--- config.mk ---
export PLATFORM = asap7
export DESIGN_NAME = dmem_arbiter
export DESIGN_NICKNAME = d
export VERILOG_FILES = /design/src/rtl/dmem_arbiter.sv
export SDC_FILE = /design/constraint.sdc
export NUM_CORES = 1
export LEC_CHECK = 0
export BUFFER_PORTS_ARGS = -buffer_cell BUFx4_ASAP7_75t_R
export CORE_UTILIZATION = 40
export CORNER = TC
export DETAILED_ROUTE_END_ITERATION = 7
export PLACE_DENSITY = 0.64
export SLEW_MARGIN = 20
export SYNTH_ARGS = -nofsm -noshare
export SYNTH_HDL_FRONTEND = slang
export SYNTH_SLANG_ARGS = --single-unit
--- constraint.sdc ---
# times in ps, capacitances in fF
create_clock -name clk_i -period 740 [get_ports clk_i]
set_input_delay 111 -clock clk_i [delete_from_list [all_inputs] [get_ports clk_i]]
set_output_delay 111 -clock clk_i [all_outputs]
set_load 2 [all_outputs]
--- src/rtl/dmem_arbiter.sv ---
// Shares the single-port Data_Memory between the CPU MEM stage (port 0) and a debug/init loader (port 1); DMEM_ARB_FIXED_PRIO_EN makes port 0 win every tie.
// Latency: request seen in C0, mem_en in C1, rvalid in C(MEM_LAT+1); one transaction per MEM_LAT+2 cycles.
// Backpressure: a waiting requester holds valid and fields until its rvalid; stall_o holds the CPU pipeline meanwhile.
module dmem_arbiter #(
    parameter int ADDR_W  = 32,
    parameter int DATA_W  = 32,
    parameter int MEM_LAT = 2
) (
    input  logic              clk_i,
    input  logic              rst_i,
    input  logic              req0_valid_i,
    input  logic              req0_we_i,
    input  logic [ADDR_W-1:0] req0_addr_i,
    input  logic [DATA_W-1:0] req0_wdata_i,
    output logic              req0_rvalid_o,
    output logic [DATA_W-1:0] req0_rdata_o,
    input  logic              req1_valid_i,
    input  logic              req1_we_i,
    input  logic [ADDR_W-1:0] req1_addr_i,
    input  logic [DATA_W-1:0] req1_wdata_i,
    output logic              req1_rvalid_o,
    output logic [DATA_W-1:0] req1_rdata_o,
    output logic              stall_o,
    output logic              mem_en_o,
    output logic              mem_we_o,
    output logic [ADDR_W-1:0] mem_addr_o,
    output logic [DATA_W-1:0] mem_wdata_o,
    input  logic [DATA_W-1:0] mem_rdata_i
);

    localparam int CNT_W = (MEM_LAT > 1) ? $clog2(MEM_LAT) : 1;
    localparam logic [CNT_W-1:0] CNT_INIT = CNT_W'(MEM_LAT - 1);
    localparam logic [CNT_W-1:0] CNT_ONE  = CNT_W'(1);

    typedef enum logic [1:0] {
        IDLE   = 2'd0,
        ACCESS = 2'd1,
        RESP   = 2'd2
    } state_t;

    state_t            state_q;
    state_t            state_d;
    logic [CNT_W-1:0]  cnt_q;
    logic              owner_q;
    logic              we_q;
    logic [ADDR_W-1:0] addr_q;
    logic [DATA_W-1:0] wdata_q;
    logic [DATA_W-1:0] rdata0_q;
    logic [DATA_W-1:0] rdata1_q;
    logic              any_req;
    logic              grant1;
    logic              in_access;
`ifndef DMEM_ARB_FIXED_PRIO_EN
    logic              last_grant_q;
`endif

    assign any_req = req0_valid_i | req1_valid_i;

    always_comb begin
        grant1 = 1'b0;
        if (req1_valid_i && !req0_valid_i) begin
            grant1 = 1'b1;
        end
`ifndef DMEM_ARB_FIXED_PRIO_EN
        // Tie goes to whichever port was not granted last.
        else if (req1_valid_i && req0_valid_i) begin
            grant1 = ~last_grant_q;
        end
`endif
    end

    always_comb begin
        state_d = state_q;
        case (state_q)
            IDLE:    if (any_req) state_d = ACCESS;
            ACCESS:  if (cnt_q == '0) state_d = RESP;
            RESP:    state_d = IDLE;
            default: state_d = IDLE;
        endcase
    end

    always_ff @(posedge clk_i or negedge rst_i) begin
        if (!rst_i) begin
            state_q <= IDLE;
        end else begin
            state_q <= state_d;
        end
    end

    always_ff @(posedge clk_i or negedge rst_i) begin
        if (!rst_i) begin
            cnt_q    <= '0;
            owner_q  <= 1'b0;
            we_q     <= 1'b0;
            addr_q   <= '0;
            wdata_q  <= '0;
            rdata0_q <= '0;
            rdata1_q <= '0;
        end else if (state_q == IDLE && any_req) begin
            owner_q <= grant1;
            we_q    <= grant1 ? req1_we_i    : req0_we_i;
            addr_q  <= grant1 ? req1_addr_i  : req0_addr_i;
            wdata_q <= grant1 ? req1_wdata_i : req0_wdata_i;
            cnt_q   <= CNT_INIT;
        end else if (state_q == ACCESS) begin
            if (cnt_q == '0) begin
                // Writes return zero so a store never exposes stale bus data.
                if (owner_q) begin
                    rdata1_q <= we_q ? '0 : mem_rdata_i;
                end else begin
                    rdata0_q <= we_q ? '0 : mem_rdata_i;
                end
            end else begin
                cnt_q <= cnt_q - CNT_ONE;
            end
        end
    end

`ifndef DMEM_ARB_FIXED_PRIO_EN
    always_ff @(posedge clk_i or negedge rst_i) begin
        if (!rst_i) begin
            last_grant_q <= 1'b1;
        end else if (state_q == IDLE && any_req) begin
            last_grant_q <= grant1;
        end
    end
`endif

    assign in_access     = (state_q == ACCESS);
    assign mem_en_o      = in_access && (cnt_q == CNT_INIT);
    assign mem_we_o      = in_access && we_q;
    assign mem_addr_o    = in_access ? addr_q : '0;
    assign mem_wdata_o   = in_access ? wdata_q : '0;
    assign req0_rvalid_o = (state_q == RESP) && !owner_q;
    assign req1_rvalid_o = (state_q == RESP) && owner_q;
    assign req0_rdata_o  = rdata0_q;
    assign req1_rdata_o  = rdata1_q;
    // Gated by reset so every output reads zero while reset is held.
    assign stall_o       = rst_i && req0_valid_i && !req0_rvalid_o;

endmodule

==> metrics.md, run 1 <==
| Metric | Value |
|---|---|
| Setup CP Type | `reg2out` |
| Ratio of cells with drive above 1 in the final layout | `39.32%` |
| CTS Hold Buffers Added | `0` |
| PortBufs | `298` |
| Post-DP HPWL | `1.874 mm` |
| Yosys cell types | `21` |
| Fin. Hold Viols | `0` |
| Max-slew violation count | `0` |
| Max_slew headroom | `27.95%` |
| Vias per inst | `6.424` |
| Routing usage on M3 | `15.45%` |
| Main flop type after synthesis | `DFFASRHQNx1` |
| Worst R2R End | `we_q$_DFFE_PN0P_` |
| Vias in the first global route | `7461` |
| Vias | `7946` |
| CTS max path bufs | `2` |
| Post-route DRC | `0` |
| Leakage power | `105.1 nW` |
| F_max | `2.057 GHz` |
| Min-delay worst type | `in2async` |
| Synthesized instance count | `698` |
| R2R depth | `7` |
| Cell area after layout | `145.7 µm²` |
| Flop2flop setup slack | `304 ps` |
| FP Rows | `59` |
| CTS tree | `done` |
| M4 Use GR | `6.373%` |
| Pre-CTS setup slack | `344.7 ps` |
| Crit Path Max Fanout | `39` |
| Worst EP arrival | `375 ps` |
| Skew-Pair Late Insertion Delay | `83 ps` |
| M2 GRT Util | `21.29%` |
| Worst R2R Start | `state_q[1]$_DFFE_PN0P_` |
| ANT nets after route | `0` |
| CTS root buf | `BUFx4` |
| Die Y | `18.17 µm` |
| Top cell type's share of synthesized area | `48.56%` |
| Status | `finished clean` |
| RSZ-0062 raised after global routing | `false` |
| Required @ worst endpoint | `629 ps` |
| Seq/Total Area, Yosys | `48.56%` |
| Fin crit period | `486.2 ps` |
| Top cells by count, synth | `134 x DFFASRHQNx1, 132 x NAND2x1, 70 x INVx1` |
| Initial Util | `40.81%` |
| First-pass GRT wire length | `3.936 mm` |
| Post-CTS setup buffers | `0` |
| Ys async rst share | `100.0%` |
| Core ar. | `256.3 µm²` |
| Die ar. | `330.2 µm²` |
| Least-Margin Pin Slew | `230.6 ps` |
| Global route total overflow | `0` |
| Busiest grt layer | `M2` |
| WL final | `2.579 mm` |
| Synth area leader | `DFFASRHQNx1` |
| H-tree depth | `4` |
| Fillers | `1405` |
| Worst Skew | `4.431 ps` |
| Final period utilization | `65.71%` |
| Post-CTS sizing | `0` |
| Nets@finish | `1272` |
| VDD IR-drop max | `4109 µV` |
| Synth Warn # | `1` |
| Inserted Clock Buffers | `17` |
| Area Overhead vs Synth | `39.27%` |
| Critical path launch point type | `flip-flop` |
| Mean Syn Cell Area | `0.1499 µm²` |
| Most frequent cell after synthesis | `DFFASRHQNx1` |
| CTS sink count | `134` |
| First drt pass iteration count | `5` |
| DRT iter0 DRCs | `105` |
| Yosys reg bits | `134` |
| Power Density | `10470 nW/µm²` |
| Ant diodes | `0` |
| Pin count of the biggest net entering global routing | `134` |
| Top cells by area, synth | `DFFASRHQNx1 49%, NAND2x1 11%, AOI22x1 9.1%, AOI21x1 7.2%, OA21x2 6.3%` |
| GRT Util Overall | `9.460%` |
| Setup_tns | `0 ps` |
| Wire per inst | `2.085 µm` |
| Mapped Area | `104.6 µm²` |
| Die W | `18.17 µm` |
| Final setup viols | `0` |
| Worst-path clk slew | `16 ps` |
| Final worst setup slack | `253.8 ps` |
| Max-cap violations | `0` |
| IO Pins | `299` |
| Crit end category | `output port` |
| DP Area | `139.9 µm²` |
| GP Congestion | `0.5615` |
[stage by stage]
stage,cells,hold slack [ps],utilization (%),power [mW]
after floorplan,831,57.18,-,1.054
after global placement,1203,58.31,54.58,1.312
after detailed placement,1203,58.91,54.58,1.316
after CTS,1235,55.11,56.50,1.525
after global routing,1237,50.54,56.84,1.581
final,1237,49.65,56.84,1.525
[registers in the layout, summed over array words and instances (netlist names)]
name / count
addr_q: 32
cnt_q: 1
last_grant_q: 1
owner_q: 1
req0_rdata_o: 32
req1_rdata_o: 32
state_q: 2
wdata_q: 32
we_q: 1
[cell families after synthesis]
| logic type | after synthesis | share of synthesized area [%] |
|---|---|---|
| simple gates | 238 | 19.99 |
| compound gates | 201 | 23.29 |
| flops | 134 | 48.56 |
| buf+inv | 124 | 8.125 |
| other cells | 1 | 0.04181 |
[placed cells by master (no fill, tap or decap), types with 32 or more instances in the layout]
cell,Yosys,final
AOI22x1,65,65
INVx1,70,70
OA21x2,65,65
DFFASRHQNx1,134,134
TIEHIx1,1,134
NAND2x1,132,132
AOI21x1,65,65
NOR2x1,66,66
AND2x2,32,32
BUFx4,0,299
[routing by layer]
| layer | up-vias | wire length [µm] |
|---|---|---|
| M1 | 2939 | - |
| M2 | 4256 | 930 |
| M3 | 558 | 1048 |
| M4 | 193 | 397 |
| M5 | 0 | 203 |
| M6 | 0 | 0 |
| M7 | - | 0 |
[critical path, stage by stage (launching register included)]
cell         delay [ps]
DFFASRHQNx1          78
INVx1                26
NAND2x1              19
BUFx3                59
NOR2x1               32
BUFx4                37
[layout make-up]
cell class                 count  area, µm²  area share [%]
sequential                   134      50.80           34.86
multi-input combinational    439      45.27           31.07
timing repair buffer         309      32.31           22.18
tie                          134      5.861           4.023
clock buffer                  20      3.718           2.552
tap                          118      3.441           2.362
inverter                      71      3.120           2.141
clock inverter                12      1.181          0.8106
[worst max-delay path by stage]
| stage | endpoint | startpoint | slack [ps] |
|---|---|---|---|
| 2_1_floorplan | mem_addr_o[25] | state_q[0]$_DFFE_PN0P_ | 424 |
| 3_3_place_gp | stall_o | rst_i | 345 |
| 3_5_place_dp | stall_o | rst_i | 345 |
| 4_1_cts | mem_addr_o[24] | state_q[0]$_DFFE_PN0P_ | 263 |
| 5_1_grt | mem_addr_o[24] | state_q[0]$_DFFE_PN0P_ | 239 |
| 6_report | mem_addr_o[16] | state_q[0]$_DFFE_PN0P_ | 254 |
[where the power goes]
group / switching (mW) / internal [mW] / leakage, nW
Clock: 0.0955 / 0.112 / 6.93
Sequential: 0.0961 / 0.393 / 24.6
Combinational: 0.401 / 0.427 / 73.6
(Power assumes the default switching activity.)
==> run 2, diff against run 1 <==
PLACE_DENSITY = 0.67   (was 0.64)
clock period = 430 ps   (was 740 ps; I/O delays follow)
==> metrics.md, run 2 (synthesis results as in run 1) <==
| Metric | Value |
|---|---|
| VDD IR-drop max | `7369 µV (was 4109 µV)` |
| DRT iter0 DRCs | `115 (was 105)` |
| Status | `finished clean (unchanged)` |
| Busiest grt layer | `M2 (unchanged)` |
| Post-DP HPWL | `1.908 mm (was 1.874 mm)` |
| Crit path max-delay family | `buffers and inverters (unchanged)` |
| Required @ worst endpoint | `366 ps (was 629 ps)` |
| Skew-Pair Late Insertion Delay | `82 ps (was 83 ps)` |
| Least-Margin Pin Slew | `193.3 ps (was 230.6 ps)` |
| Critical path depth | `5 (unchanged)` |
| Crit path capture | `mem_wdata_o[30] (was mem_addr_o[16])` |
| First drt pass iteration count | `4 (was 5)` |
| M2 GRT Util | `21.90% (was 21.29%)` |
| Critical path launch point type | `flip-flop (unchanged)` |
| Setup CP Type | `reg2out (unchanged)` |
| Final Util | `56.89% (was 56.84%)` |
| Global route total overflow | `0 (unchanged)` |
| GRT Util Overall | `9.597% (was 9.460%)` |
| R2R depth | `5 (was 7)` |
| Crit end category | `output port (unchanged)` |
| Ant diodes | `0 (unchanged)` |
| Critical path buffer and inverter count | `3 (unchanged)` |
| H-tree depth | `4 (unchanged)` |
| Pre-CTS setup slack | `128.0 ps (was 344.7 ps)` |
| IO Pins | `299 (unchanged)` |
| Inserted Clock Buffers | `17 (unchanged)` |
| Post-CTS sizing | `0 (unchanged)` |
| RSZ-0062 raised after global routing | `false (unchanged)` |
| Min-delay worst type | `in2async (unchanged)` |
| Power Density | `17910 nW/µm² (was 10470 nW/µm²)` |
| Pin count of the biggest net entering global routing | `104 (was 134)` |
| WL final | `2.599 mm (was 2.579 mm)` |
| Vias in the first global route | `7520 (was 7461)` |
| Final setup viols | `0 (unchanged)` |
| Fin crit period | `399.9 ps` |
| CTS Hold Buffers Added | `1 (was 0)` |
| CP cell instances | `INVx1 -> NAND2x1 -> BUFx6f -> NOR2x1 -> BUFx4 (was INVx1 -> NAND2x1 -> BUFx3 -> NOR2x1 -> BUFx4)` |
| Nets@finish | `1274 (was 1272)` |
| M4 Use GR | `6.409% (was 6.373%)` |
| Crit Path Max Fanout | `38 (was 39)` |
| Final worst setup slack | `30.15 ps (was 253.8 ps)` |
| Core ar. | `256.3 µm² (unchanged)` |
| CTS tree | `done (unchanged)` |
| Setup_tns | `0 ps (unchanged)` |
| FP Rows | `59 (unchanged)` |
| Fillers | `1415 (was 1405)` |
| Post-route DRC | `0 (unchanged)` |
| Worst R2R Start | `state_q[1]$_DFFE_PN0P_ (unchanged)` |
| Ratio of cells with drive above 1 in the final layout | `39.43% (was 39.32%)` |
| Die Y | `18.17 µm (unchanged)` |
| F_max | `2.501 GHz` |
| Worst EP arrival | `335 ps (was 375 ps)` |
| CTS sink count | `134 (unchanged)` |
| Worst-path clk slew | `17 ps (was 16 ps)` |
| CTS root buf | `BUFx4 (unchanged)` |
| Worst R2R End | `wdata_q[29]$_DFFE_PN0P_ (was we_q$_DFFE_PN0P_)` |
| Critical-path top delay cell | `DFFASRHQNx1 (unchanged)` |
| Worst Skew | `4.404 ps (was 4.431 ps)` |
| Max_slew headroom | `39.59% (was 27.95%)` |
| Fin. Hold Viols | `0 (unchanged)` |
| Die W | `18.17 µm (unchanged)` |
| First-pass GRT wire length | `4.005 mm (was 3.936 mm)` |
| Vias per inst | `6.366 (was 6.424)` |
| Routing usage on M3 | `15.89% (was 15.45%)` |
| Initial Util | `40.81% (unchanged)` |
| Cell area after layout | `145.8 µm² (was 145.7 µm²)` |
| Post-CTS setup buffers | `0 (unchanged)` |
| Most frequent cells in the layout | `299 x BUFx4, 134 x DFFASRHQNx1, 134 x TIEHIx1, 132 x NAND2x1, 70 x INVx1 (unchanged)` |
| Max-cap violations | `0 (unchanged)` |
| Leakage power | `104.9 nW (was 105.1 nW)` |
| Flop2flop setup slack | `106 ps (was 304 ps)` |
| Vias | `7888 (was 7946)` |
| Die ar. | `330.2 µm² (unchanged)` |
| PortBufs | `298 (unchanged)` |
| CP startpoint | `state_q[0]$_DFFE_PN0P_ (unchanged)` |
| Max-slew violation count | `0 (unchanged)` |
| DP Area | `140.6 µm² (was 139.9 µm²)` |
| CP max stage delay | `77 ps (was 78 ps)` |
| GP Congestion | `0.5803 (was 0.5615)` |
| Final period utilization | `92.99%` |
| Commonest non-fill, non-tap cell in the layout | `BUFx4 (unchanged)` |
| Wire per inst | `2.098 µm (was 2.085 µm)` |
| Area Overhead vs Synth | `39.41% (was 39.27%)` |
| CTS max path bufs | `2 (unchanged)` |
| ANT nets after route | `0 (unchanged)` |
[run 2: cell types whose count changed in the layout (fill, tap and decap cells not counted), moves of 2 or more]
cell,before,now
BUFx6f,2,7
INVx4,1,3
INVx5,7,5
BUFx24,2,0
BUFx3,6,3
[run 2: worst min path at each step]
stage | startpoint | depth (start not counted) | slack, ps | end
after global placement | addr_q[29]$_DFFE_PN0P_ | 1 | 59 | addr_q[29]$_DFFE_PN0P_
after floorplan | rst_i | 0 | 38 | last_grant_q$_DFFE_PN1P_
after global routing | rst_i | 2 | 3 | req1_rdata_o[15]$_DFFE_PN0P_
final | rst_i | 2 | 7 | req1_rdata_o[15]$_DFFE_PN0P_
after detailed placement | addr_q[31]$_DFFE_PN0P_ | 1 | 59 | addr_q[31]$_DFFE_PN0P_
after CTS | rst_i | 2 | 8 | req1_rdata_o[15]$_DFFE_PN0P_
[run 2: per-layer routing]
layer | up-vias | wire length (µm)
M1 | 2943 | -
M2 | 4207 | 951
M3 | 554 | 1054
M4 | 182 | 406
M5 | 2 | 187
M6 | 0 | 0
M7 | - | 0
[run 2: cell type report]
| cell class | count | area, µm² | share of cell area, % |
|---|---|---|---|
| clock inverter | 12 | 1.356 | 0.9297 |
| multi-input combinational | 439 | 45.27 | 31.04 |
| inverter | 71 | 3.120 | 2.139 |
| tap | 118 | 3.441 | 2.359 |
| clock buffer | 20 | 3.820 | 2.619 |
| tie | 134 | 5.861 | 4.019 |
| timing repair buffer | 311 | 32.18 | 22.06 |
| sequential | 134 | 50.80 | 34.83 |
[run 2: power breakdown]
| part | internal, mW | total (mW) | switching (mW) |
|---|---|---|---|
| clock | 0.197 | 0.363 | 0.166 |
| combinational | 0.715 | 1.40 | 0.688 |
| sequential | 0.676 | 0.846 | 0.170 |
| total | 1.59 | 2.61 | 1.02 |
[run 2: through the flow]
step	hold slack [ps]	std cells	total power [mW]
floorplan	37.83	831	1.814
global placement	58.59	1206	2.253
CTS	7.907	1239	2.624
global route	3.091	1239	2.710
detailed placement	58.99	1206	2.259
finish	6.766	1239	2.612
